### config.mk
export PLATFORM = asap7
export DESIGN_NAME = scmp_microcode_seq
export DESIGN_NICKNAME = d
export VERILOG_FILES = /design/src/rtl/scmp_microcode_seq_pkg.sv /design/src/rtl/scmp_microcode_seq_dispatch.sv /design/src/rtl/scmp_microcode_seq.sv
export SDC_FILE = /design/constraint.sdc
export NUM_CORES = 1
export LEC_CHECK = 0
export BUFFER_PORTS_ARGS = -buffer_cell BUFx2_ASAP7_75t_R
export CAP_MARGIN = 20
export CORE_MARGIN = 3
export CORE_UTILIZATION = 49
export CORNER = WC
export CTS_CLUSTER_SIZE = 28
export DETAILED_ROUTE_END_ITERATION = 10
export PLACE_DENSITY = 0.65
export SYNTH_ARGS = -nofsm -noshare
export SYNTH_HDL_FRONTEND = slang
export SYNTH_SLANG_ARGS = --single-unit
### constraint.sdc
# times in ps, capacitances in fF
create_clock -name clk -period 630 [get_ports clk]
set_clock_uncertainty 5 [all_clocks]
set_input_delay 63 -clock clk [delete_from_list [all_inputs] [get_ports clk]]
set_output_delay 63 -clock clk [all_outputs]
set_load 0.5 [all_outputs]
### src/rtl/scmp_microcode_seq_pkg.sv
// Shared types and constants for the SC/MP microprogram sequencer.
package scmp_microcode_seq_pkg;

    // Microcode entry-point labels used as dispatch targets.
    localparam logic [5:0] UCLBL_FETCH = 6'h04;
    localparam logic [5:0] UCLBL_LD    = 6'h08;
    localparam logic [5:0] UCLBL_ST    = 6'h0C;
    localparam logic [5:0] UCLBL_ILD   = 6'h10;
    localparam logic [5:0] UCLBL_DLD   = 6'h14;
    localparam logic [5:0] UCLBL_JMP   = 6'h18;

    // Next-address control field of a microword; codes 6 and 7 are reserved.
    typedef enum logic [2:0] {
        SEQ  = 3'd0,
        JMP  = 3'd1,
        BRC  = 3'd2,
        CALL = 3'd3,
        RET  = 3'd4,
        DISP = 3'd5
    } useq_ctl_t;

    typedef struct packed {
        logic       en;
        logic [7:0] mask;
        logic [7:0] match;
        logic [5:0] tgt;
    } disp_rule_t;

    localparam int unsigned DISP_RESET_N = 8;

    localparam disp_rule_t DISP_RESET_TBL [DISP_RESET_N] = '{
        '{1'b1, 8'hFF, 8'hCC, UCLBL_FETCH},
        '{1'b1, 8'hF8, 8'hC8, UCLBL_ST},
        '{1'b1, 8'hF8, 8'hC0, UCLBL_LD},
        '{1'b1, 8'hFC, 8'hA8, UCLBL_ILD},
        '{1'b1, 8'hFC, 8'hB8, UCLBL_DLD},
        '{1'b1, 8'hF0, 8'h90, UCLBL_JMP},
        '{1'b0, 8'h00, 8'h00, 6'h00},
        '{1'b0, 8'h00, 8'h00, 6'h00}
    };

    // Reset-table entry for any rule index; indices beyond the table are disabled.
    function automatic disp_rule_t reset_rule(input int unsigned idx);
        disp_rule_t r;
        r = '0;
        if (idx < DISP_RESET_N) begin
            r = DISP_RESET_TBL[idx[2:0]];
        end
        return r;
    endfunction

endpackage

### src/rtl/scmp_microcode_seq_dispatch.sv
// Combinational opcode -> microcode entry point matcher; lowest enabled matching rule wins.
module scmp_microcode_dispatch
    import scmp_microcode_seq_pkg::*;
#(
    parameter int unsigned      OP_W       = 8,
    parameter int unsigned      UPC_W      = 6,
    parameter int unsigned      NUM_RULES  = 8,
    parameter logic [UPC_W-1:0] DEFAULT_PC = '0
) (
    input  logic [NUM_RULES-1:0]            i_rule_en,
    input  logic [NUM_RULES-1:0][OP_W-1:0]  i_rule_mask,
    input  logic [NUM_RULES-1:0][OP_W-1:0]  i_rule_match,
    input  logic [NUM_RULES-1:0][UPC_W-1:0] i_rule_tgt,
    input  logic [OP_W-1:0]                 i_op,
    output logic [UPC_W-1:0]                o_tgt
);

    // Scan high to low so the lowest-index hit is the last assignment.
    always_comb begin
        o_tgt = DEFAULT_PC;
        for (int i = NUM_RULES - 1; i >= 0; i--) begin
            if (i_rule_en[i] && ((i_op & i_rule_mask[i]) == i_rule_match[i])) begin
                o_tgt = i_rule_tgt[i];
            end
        end
    end

endmodule

### src/rtl/scmp_microcode_seq.sv
// Microprogram sequencer: microcode PC, call stack, opcode register and dispatch table.
module scmp_microcode_seq
    import scmp_microcode_seq_pkg::*;
#(
    parameter int unsigned      OP_W        = 8,
    parameter int unsigned      UPC_W       = 6,
    parameter int unsigned      NUM_RULES   = 8,
    parameter int unsigned      STACK_DEPTH = 4,
    parameter logic [UPC_W-1:0] RESET_PC    = '0,
    parameter logic [UPC_W-1:0] DEFAULT_PC  = UPC_W'(UCLBL_FETCH),
    localparam int unsigned     IDX_W       = (NUM_RULES > 1) ? $clog2(NUM_RULES) : 1
) (
    input  logic             clk,
    input  logic             rst_n,
    input  logic             ce,
    input  logic [OP_W-1:0]  op_i,
    input  logic             op_valid_i,
    output logic             op_ready_o,
    input  logic [2:0]       ctl_i,
    input  logic [UPC_W-1:0] tgt_i,
    input  logic             cond_i,
    output logic [UPC_W-1:0] upc_o,
    output logic             stall_o,
    output logic             err_ovf_o,
    output logic             err_unf_o,
    input  logic             err_clr_i,
    input  logic             cfg_we_i,
    input  logic [IDX_W-1:0] cfg_idx_i,
    input  logic             cfg_en_i,
    input  logic [OP_W-1:0]  cfg_mask_i,
    input  logic [OP_W-1:0]  cfg_match_i,
    input  logic [UPC_W-1:0] cfg_tgt_i
);

    // Stack array is padded to a power of two so the pointer indexes it exactly.
    localparam int unsigned SP_W        = $clog2(STACK_DEPTH + 1);
    localparam int unsigned STK_N       = 1 << SP_W;
    localparam bit          USE_RST_TBL = (OP_W == 8) && (NUM_RULES >= 6);

    logic [UPC_W-1:0]               r_upc;
    logic [UPC_W-1:0]               r_stk [STK_N];
    logic [SP_W-1:0]                r_sp;
    logic [OP_W-1:0]                r_op;
    logic                           r_op_full;
    logic                           r_ovf;
    logic                           r_unf;
    logic [NUM_RULES-1:0]           r_rule_en;
    logic [NUM_RULES-1:0][OP_W-1:0] r_rule_mask;
    logic [NUM_RULES-1:0][OP_W-1:0] r_rule_match;
    logic [NUM_RULES-1:0][UPC_W-1:0] r_rule_tgt;

    logic [UPC_W-1:0] w_upc_d;
    logic [UPC_W-1:0] w_upc_inc;
    logic [UPC_W-1:0] w_disp_tgt;
    logic [SP_W-1:0]  w_sp_top;
    logic             w_push;
    logic             w_pop;
    logic             w_ovf_set;
    logic             w_unf_set;
    logic             w_consume;
    logic             w_cfg_ok;
    disp_rule_t       w_rst_rule [NUM_RULES];

    for (genvar g = 0; g < NUM_RULES; g++) begin : g_rst_rule
        assign w_rst_rule[g] = reset_rule(g);
    end

    assign w_upc_inc  = r_upc + UPC_W'(1);
    assign w_sp_top   = r_sp - SP_W'(1);
    assign w_cfg_ok   = (32'(cfg_idx_i) < NUM_RULES);
    assign upc_o      = r_upc;
    assign op_ready_o = !r_op_full;
    assign err_ovf_o  = r_ovf;
    assign err_unf_o  = r_unf;

    scmp_microcode_dispatch #(
        .OP_W       (OP_W),
        .UPC_W      (UPC_W),
        .NUM_RULES  (NUM_RULES),
        .DEFAULT_PC (DEFAULT_PC)
    ) u_dispatch (
        .i_rule_en    (r_rule_en),
        .i_rule_mask  (r_rule_mask),
        .i_rule_match (r_rule_match),
        .i_rule_tgt   (r_rule_tgt),
        .i_op         (r_op),
        .o_tgt        (w_disp_tgt)
    );

    // Next microcode address and stack/error side effects of the current microword.
    always_comb begin
        w_upc_d   = r_upc;
        w_push    = 1'b0;
        w_pop     = 1'b0;
        w_ovf_set = 1'b0;
        w_unf_set = 1'b0;
        w_consume = 1'b0;
        stall_o   = 1'b0;
        if (ce) begin
            case (useq_ctl_t'(ctl_i))
                SEQ: w_upc_d = w_upc_inc;
                JMP: w_upc_d = tgt_i;
                BRC: w_upc_d = cond_i ? tgt_i : w_upc_inc;
                CALL: begin
                    w_upc_d = tgt_i;
                    if (r_sp == SP_W'(STACK_DEPTH)) begin
                        w_ovf_set = 1'b1;
                    end else begin
                        w_push = 1'b1;
                    end
                end
                RET: begin
                    if (r_sp == '0) begin
                        w_upc_d   = RESET_PC;
                        w_unf_set = 1'b1;
                    end else begin
                        w_upc_d = r_stk[w_sp_top];
                        w_pop   = 1'b1;
                    end
                end
                DISP: begin
                    if (r_op_full) begin
                        w_upc_d   = w_disp_tgt;
                        w_consume = 1'b1;
                    end else begin
                        stall_o = 1'b1;
                    end
                end
                default: w_upc_d = w_upc_inc;
            endcase
        end
    end

    // State update: PC, stack, opcode register, sticky errors and dispatch table.
    always_ff @(posedge clk) begin
        if (!rst_n) begin
            r_upc     <= RESET_PC;
            r_sp      <= '0;
            r_op      <= '0;
            r_op_full <= 1'b0;
            r_ovf     <= 1'b0;
            r_unf     <= 1'b0;
            for (int i = 0; i < STK_N; i++) begin
                r_stk[i] <= '0;
            end
            for (int i = 0; i < NUM_RULES; i++) begin
                r_rule_en[i]    <= USE_RST_TBL && w_rst_rule[i].en;
                r_rule_mask[i]  <= USE_RST_TBL ? OP_W'(w_rst_rule[i].mask) : '0;
                r_rule_match[i] <= USE_RST_TBL ? OP_W'(w_rst_rule[i].match) : '0;
                r_rule_tgt[i]   <= USE_RST_TBL ? UPC_W'(w_rst_rule[i].tgt) : '0;
            end
        end else begin
            r_upc <= w_upc_d;
            if (w_push) begin
                r_stk[r_sp] <= w_upc_inc;
                r_sp        <= r_sp + SP_W'(1);
            end else if (w_pop) begin
                r_sp <= w_sp_top;
            end
            // Ready is registered, so a load can never coincide with a consume.
            if (op_valid_i && !r_op_full) begin
                r_op      <= op_i;
                r_op_full <= 1'b1;
            end else if (w_consume) begin
                r_op_full <= 1'b0;
            end
            if (w_ovf_set) begin
                r_ovf <= 1'b1;
            end else if (ce && err_clr_i) begin
                r_ovf <= 1'b0;
            end
            if (w_unf_set) begin
                r_unf <= 1'b1;
            end else if (ce && err_clr_i) begin
                r_unf <= 1'b0;
            end
            if (cfg_we_i && w_cfg_ok) begin
                r_rule_en[cfg_idx_i]    <= cfg_en_i;
                r_rule_mask[cfg_idx_i]  <= cfg_mask_i;
                r_rule_match[cfg_idx_i] <= cfg_match_i;
                r_rule_tgt[cfg_idx_i]   <= cfg_tgt_i;
            end
        end
    end

endmodule

==> results.yml, run 1 <==
placement:
  post_place_instance_area_sq_um: 177
  io_buffer_count: 59
  post-dp-hpwl_mm: 2.83
  gp_congestion: 0.565
  placed_cells: 1444
critical_path:
  timing.critical_path.from: "r_op[0]"
  r2r_cell_count: 10
  worst-endpoint-arrival_ps: 745
  worst_setup_path_category: "reg2reg"
  cp.required_ps: 752
  crit-reg2reg-launch: "r_op[0]"
  regToRegSetupSlack_ps: 7
  timing.critical_path.from_type: "register"
  terminus_of_the_critical_flop_to_flop_path: "upc_o[5]"
  cp-endpoint: "upc_o[5]"
  critPathMaxFanout: 11
  setup.worst_path.end_class: "register"
timing:
  final_hold_viol_count: 0
  max_freq_ghz: 1.61
  setup_viol_count_final: 0
  finalMaxSlewViolations: 0
  rsz0062_at_grt: "no"
  slew_headroom_pct: 23.9
  period_minus_slack_ps: 623
  final_min_period_over_clock_period_pct: 98.9
  totalNegativeSetupSlack_ps: 0
  worstMarginPinSlew_ps: 244
final_layout:
  area.growth.synth_to_final_pct: 4.95
  final_instance_area_sq_um: 192
  post_route_cells_drive_above_1_share_pct: 37.3
  layout_commonest_cell: "DFFHQNx1_ASAP7_75t_R"
  finalNetCount: 1476
  instances_no_fill: 1589
  n_fill_cell: 1898
  layout_common_cells: "243 x DFFHQNx1_ASAP7_75t_R, 214 x NAND2x1_ASAP7_75t_R, 169 x BUFx2_ASAP7_75t_R"
  diodes: 0
clocking:
  cts_buffers: 30
  cts_h_tree_lvls: 1
  num_clock_sinks: 243
  insertion_delay_ps: 151
  cts_setup_buffers: 0
  clk_path_buf_depth: 3
  tritoncts: "done"
  ctsRootBufferMaster: "BUFx4_ASAP7_75t_R"
  clk_pin_slew_worst_paths_ps: 25
grt:
  grtUsageTotal_pct: 7.55
  first_global_vias: 10846
  grt-ovfl-total: 0
  first_pass_grt_wire_length_mm: 6.27
  grt_max_degree: 102
yosys:
  synth_fa_ha_area_share_pct: 0
  post_synth.cell_area_avg_sq_um: 0.127
  synth.top_cell.area_share_pct: 38.7
  ys_ff_latch: 243
  post_synth_and_or_nand_nor_area_fraction_pct: 23.2
  compound_gate_fraction_of_synth_area_pct: 25.5
  synth-seq-area-share_pct: 38.7
  post_synth_instance_area_sq_um: 183
  yosysUniqueCellTypes: 38
  synthesis.nets: 1490
  largest_area_contributor_in_the_netlist: "DFFHQNx1_ASAP7_75t_R"
  count_of_warnings_emitted_by_yosys: 1
  ys_top_cells_by_area: "DFFHQNx1_ASAP7_75t_R 39%, NAND2x1_ASAP7_75t_R 10%, OA211x2_ASAP7_75t_R 9.5%"
  largest_family_of_logic_cells_by_synthesized_area: "compound AO/OA/AOI/OAI gates"
  synthXorXnorAreaFrac_pct: 2.01
  syn-instance-count: 1440
route:
  wl_mm: 4.21
  drt-m2-wl_mm: 1.84
  1st_iter_drt_viols: 383
  m4_wirelength_um: 467
  route.vias.total: 12713
  drcViolationCount: 0
  route.antenna.remaining_nets: 0
  wl_m3_mm: 1.80
  avgRoutedWirePerCell_um: 2.65
  drt_first_pass_iters: 4
  drt-vias-per-instance: 8.00
floorplanning:
  dieArea_sq_um: 642
  core.rowCount: 70
  initial_utilization_pct: 50.3
  floorplan.io_pins: 60
  floorplan.die.height_um: 25.3
  die_width_um: 25.3
  core_area_sq_um: 364
power:
  powerDensity_nw_per_um2: 4200
  power.ir.vdd_worst_mv: 1.41
  static-leakage-power_nw: 2480
job:
  drv.max_cap_violation_count: 0
hold_path:
  hold_class: "in2reg"
run_status:
  outcome: "completed"
cell families after synthesis:
group	count (synthesis)
simple gates	476
flops	243
compound gates	415
buf+inv	283
xor+xnor	23
registers in the layout (all words and copies together), names as in the netlist:
name          cells
err_unf_o         1
r_rule_tgt       48
r_op_full         1
r_rule_match     64
r_rule_mask      64
r_stk            39
upc_o             6
r_rule_en         8
r_sp              3
r_op              8
err_ovf_o         1
routing by layer:
metal	part of all wire [%]	track usage (%)	up-vias
M1	-	-	4853
M2	44	19.8	7066
M3	43	13.4	713
M4	11	2.18	81
M5	2.5	1.45	0
M6	0	0	0
M7	0	0	-
power by group:
| part | internal [W] | total, W | switching [W] |
|---|---|---|---|
| combinational | 0.0000459 | 0.0000969 | 0.0000494 |
| clock | 0.000191 | 0.000323 | 0.000132 |
| sequential | 0.000375 | 0.000386 | 0.0000112 |
| total | 0.000612 | 0.000807 | 0.000193 |
cells in the mapped netlist:
master                  n
AOI211x1_ASAP7_75t_R    1
OR2x2_ASAP7_75t_R      81
AND3x1_ASAP7_75t_R     34
AOI22x1_ASAP7_75t_R     4
BUFx6f_ASAP7_75t_R      4
AO22x1_ASAP7_75t_R     13
OR3x2_ASAP7_75t_R       1
NOR2x1_ASAP7_75t_R     25
OA222x2_ASAP7_75t_R     1
AO32x1_ASAP7_75t_R      4
XNOR2x2_ASAP7_75t_R    22
AO31x2_ASAP7_75t_R      1
OR4x1_ASAP7_75t_R       7
AO222x2_ASAP7_75t_R     6
NOR3x1_ASAP7_75t_R      5
NAND2x1_ASAP7_75t_R   214
AO221x1_ASAP7_75t_R    13
AO21x1_ASAP7_75t_R    125
OR3x1_ASAP7_75t_R      81
OR5x1_ASAP7_75t_R       5
OAI22x1_ASAP7_75t_R     5
AND4x1_ASAP7_75t_R      4
BUFx3_ASAP7_75t_R       5
INVx1_ASAP7_75t_R      57
DFFHQNx1_ASAP7_75t_R  243
AND2x2_ASAP7_75t_R     15
NAND2x2_ASAP7_75t_R     2
AOI21x1_ASAP7_75t_R    16
AND5x1_ASAP7_75t_R      2
OA211x2_ASAP7_75t_R   149
BUFx4f_ASAP7_75t_R      3
OA31x2_ASAP7_75t_R      2
AOI221x1_ASAP7_75t_R    1
OA21x2_ASAP7_75t_R     11
BUFx2_ASAP7_75t_R     214
XOR2x2_ASAP7_75t_R      1
OA22x2_ASAP7_75t_R     12
OAI21x1_ASAP7_75t_R    51
layout make-up:
type                       count  area [sq um]  area share [%]
multi-input combinational    914          92.8            48.3
sequential                   243          70.9            36.9
timing repair buffer         180          13.5            7.05
clock buffer                  53          8.22            4.28
tap                          140          4.08            2.12
inverter                      57          2.54            1.32
clock inverter                 2         0.146          0.0758
worst max-delay path, cell delays in order (launching register included):
cell,delay (ps)
DFFHQNx1_ASAP7_75t_R,138
BUFx2_ASAP7_75t_R,64
OR3x1_ASAP7_75t_R,45
AO22x1_ASAP7_75t_R,42
OR4x1_ASAP7_75t_R,70
AO31x2_ASAP7_75t_R,49
OA22x2_ASAP7_75t_R,42
AO21x1_ASAP7_75t_R,33
OA211x2_ASAP7_75t_R,54
OAI22x1_ASAP7_75t_R,22
BUFx2_ASAP7_75t_R,31
stage by stage:
step	hold WS (ps)	power, W	utilization [%]	setup WS [ps]
4_1_cts	0.286	0.000808	52.4	16.6
5_1_grt	0.272	0.000827	52.8	1.69
3_3_place_gp	87.2	0.000487	48.7	48.6
2_1_floorplan	80.5	0.000474	-	67.6
3_5_place_dp	87.4	0.000487	48.7	47.8
6_report	9.83	0.000807	52.8	7.17
timing repair:
action | 4_1_cts | 5_1_grt
hold endpoints to repair | 195 | 41
hold buffers | 72 | 18
gates resized for setup | 0 | 0
endpoints found under the setup margin | 0 | 0
how the worst min path moves through the flow:
| stage | from | endpoint | slack, ps | cells past startpoint |
|---|---|---|---|---|
| finish | cfg_mask_i[1] | r_rule_mask[1] | 10 | 4 |
| global route | op_i[2] | r_op[2] | 0.3 | 4 |
| CTS | tgt_i[1] | upc_o[1] | 0.3 | 5 |
| detailed placement | r_stk[6][0] | r_stk[6][0] | 87 | 2 |
| global placement | r_stk[1][0] | r_stk[1][0] | 87 | 2 |
| floorplan | err_clr_i | err_unf_o | 80 | 2 |
Power figures use the tool's default switching activity.
==> run 2: changes to the inputs <==
--- a/config.mk
+++ b/config.mk
@@ -12,7 +12,7 @@
 export CORNER = WC
 export CTS_CLUSTER_SIZE = 28
 export DETAILED_ROUTE_END_ITERATION = 10
-export PLACE_DENSITY = 0.65
+export PLACE_DENSITY = 0.68
 export SYNTH_ARGS = -nofsm -noshare
 export SYNTH_HDL_FRONTEND = slang
 export SYNTH_SLANG_ARGS = --single-unit
==> results.yml, run 2 (synthesized netlist as in run 1, its figures left out) <==
route:
  wl_mm: 4.12
  route.antenna.remaining_nets: 0
  m4_wirelength_um: 438
  drcViolationCount: 0
  drt-vias-per-instance: 7.98
  avgRoutedWirePerCell_um: 2.57
  route.vias.total: 12793
  wl_m3_mm: 1.83
  drt-m2-wl_mm: 1.73
  drt_first_pass_iters: 4
  1st_iter_drt_viols: 318
placement:
  io_buffer_count: 59
  preCtsSetupSlack_ps: 37.6
  post-dp-hpwl_mm: 2.67
  gp_congestion: 0.566
power:
  powerDensity_nw_per_um2: 4180
  power.ir.vdd_worst_mv: 2.08
  static-leakage-power_nw: 2510
timing:
  final_hold_viol_count: 0
  final_min_period_over_clock_period_pct: 97.7
  setup_viol_count_final: 0
  slew_headroom_pct: 10.2
  hold_ws_ps: 12.2
  worstMarginPinSlew_ps: 287
  max_freq_ghz: 1.62
  layout_setup_ws_ps: 14.4
  period_minus_slack_ps: 616
  finalMaxSlewViolations: 0
final_layout:
  n_fill_cell: 1775
  largest_registers_ranked_by_flip_flop_count: "r_rule_mask x64, r_rule_match x64, r_rule_tgt x48"
  area.growth.synth_to_final_pct: 5.60
  layout_commonest_cell: "DFFHQNx1_ASAP7_75t_R"
  post_route_cells_drive_above_1_share_pct: 37.9
  finalNetCount: 1489
  layout_common_cells: "243 x DFFHQNx1_ASAP7_75t_R, 214 x NAND2x1_ASAP7_75t_R, 181 x BUFx2_ASAP7_75t_R"
  diodes: 0
clocking:
  clk_path_buf_depth: 3
  ctsRootBufferMaster: "BUFx4_ASAP7_75t_R"
  clk_pin_slew_worst_paths_ps: 25
  cts_h_tree_lvls: 1
  tritoncts: "done"
  cts_buffers: 31
  num_clock_sinks: 243
  insertion_delay_ps: 158
critical_path:
  worst-endpoint-arrival_ps: 739
  critPathMaxFanout: 14
  critical-path-slowest-cell: "DFFHQNx1_ASAP7_75t_R"
  cp.required_ps: 754
  critical_path_s_largest_stage_delay_ps: 100
  setup.worst_path.end_class: "register"
  worst_setup_path_category: "reg2reg"
  path_cells: "BUFx6f -> OR3x1 -> AO222x2 -> OR4x1 -> OA22x2 -> AO221x1 -> AO21x1 -> OA211x2 -> OAI22x1 -> BUFx2"
  timing.critical_path.from_type: "register"
grt:
  grtUsageTotal_pct: 7.39
  grt-ovfl-total: 0
  grt_max_degree: 139
  first_global_vias: 11039
  first_pass_grt_wire_length_mm: 6.19
hold_path:
  hold_class: "in2reg"
floorplanning:
  floorplan.die.height_um: 25.3
  core.rowCount: 70
  core_area_sq_um: 364
  die_width_um: 25.3
  initial_utilization_pct: 50.3
  dieArea_sq_um: 642
  floorplan.io_pins: 60
run_status:
  outcome: "completed"
job:
  drv.max_cap_violation_count: 0
-- run 2: final timing paths --
check | from | slack, ps | cells past startpoint | end
worst max register to register | r_op[1] | 14 | 10 | upc_o[5]
worst min register to register | r_stk[5][0] | 88 | 2 | r_stk[5][0]
worst max-delay path | r_op[1] | 14 | 10 | upc_o[5]
worst min-delay path | cfg_mask_i[3] | 12 | 4 | r_rule_mask[35]
-- run 2: repair_timing --
action / CTS / global route
hold buffers: 95 / 6
endpoints found under the setup margin: 0 / 5
setup buffers: 0 / 4
gates resized for setup: 0 / 1
hold endpoints to repair: 210 / 12
-- run 2: final cells by class --
class / instances / area (sq um) / share of cell area, %
inverter: 57 / 2.54 / 1.31
tap: 140 / 4.08 / 2.11
clock inverter: 3 / 0.262 / 0.136
timing repair buffer: 192 / 14.7 / 7.62
multi-input combinational: 914 / 92.8 / 48.0
clock buffer: 54 / 8.11 / 4.19
sequential: 243 / 70.9 / 36.6
-- run 2: per-stage QoR --
stage	area (sq um)	std cells	utilization (%)	TNS, ps	power, W
final	193	1603	53.1	0	0.000808
after global routing	193	1603	53.1	-0.678	0.000828
after CTS	193	1593	52.9	0	0.000809
after detailed placement	177	1441	48.7	0	0.000486
after global placement	177	1441	48.7	0	0.000486
after floorplan	183	1440	-	0	0.000474
-- run 2: metal layers --
layer	vias up	share of wire (%)	global-route usage (%)
M7	-	0	0
M5	2	3.0	1.70
M4	87	11	1.60
M2	7096	42	18.9
M6	0	0	0
M1	4880	-	-
M3	728	44	13.7
-- run 2: power breakdown --
group	internal, W	switching (W)	leakage [nW]
combinational	0.0000473	0.0000501	1670
clock	0.000188	0.000135	153
sequential	0.000375	0.0000104	680
-- run 2: critical path, delay by kind of cell (launching register included) --
family / cells / cell delay (ps)
AO/OA/AOI/OAI: 6 / 269
AND/OR/NAND/NOR: 2 / 127
flip-flops: 1 / 100
buffers and inverters: 2 / 79
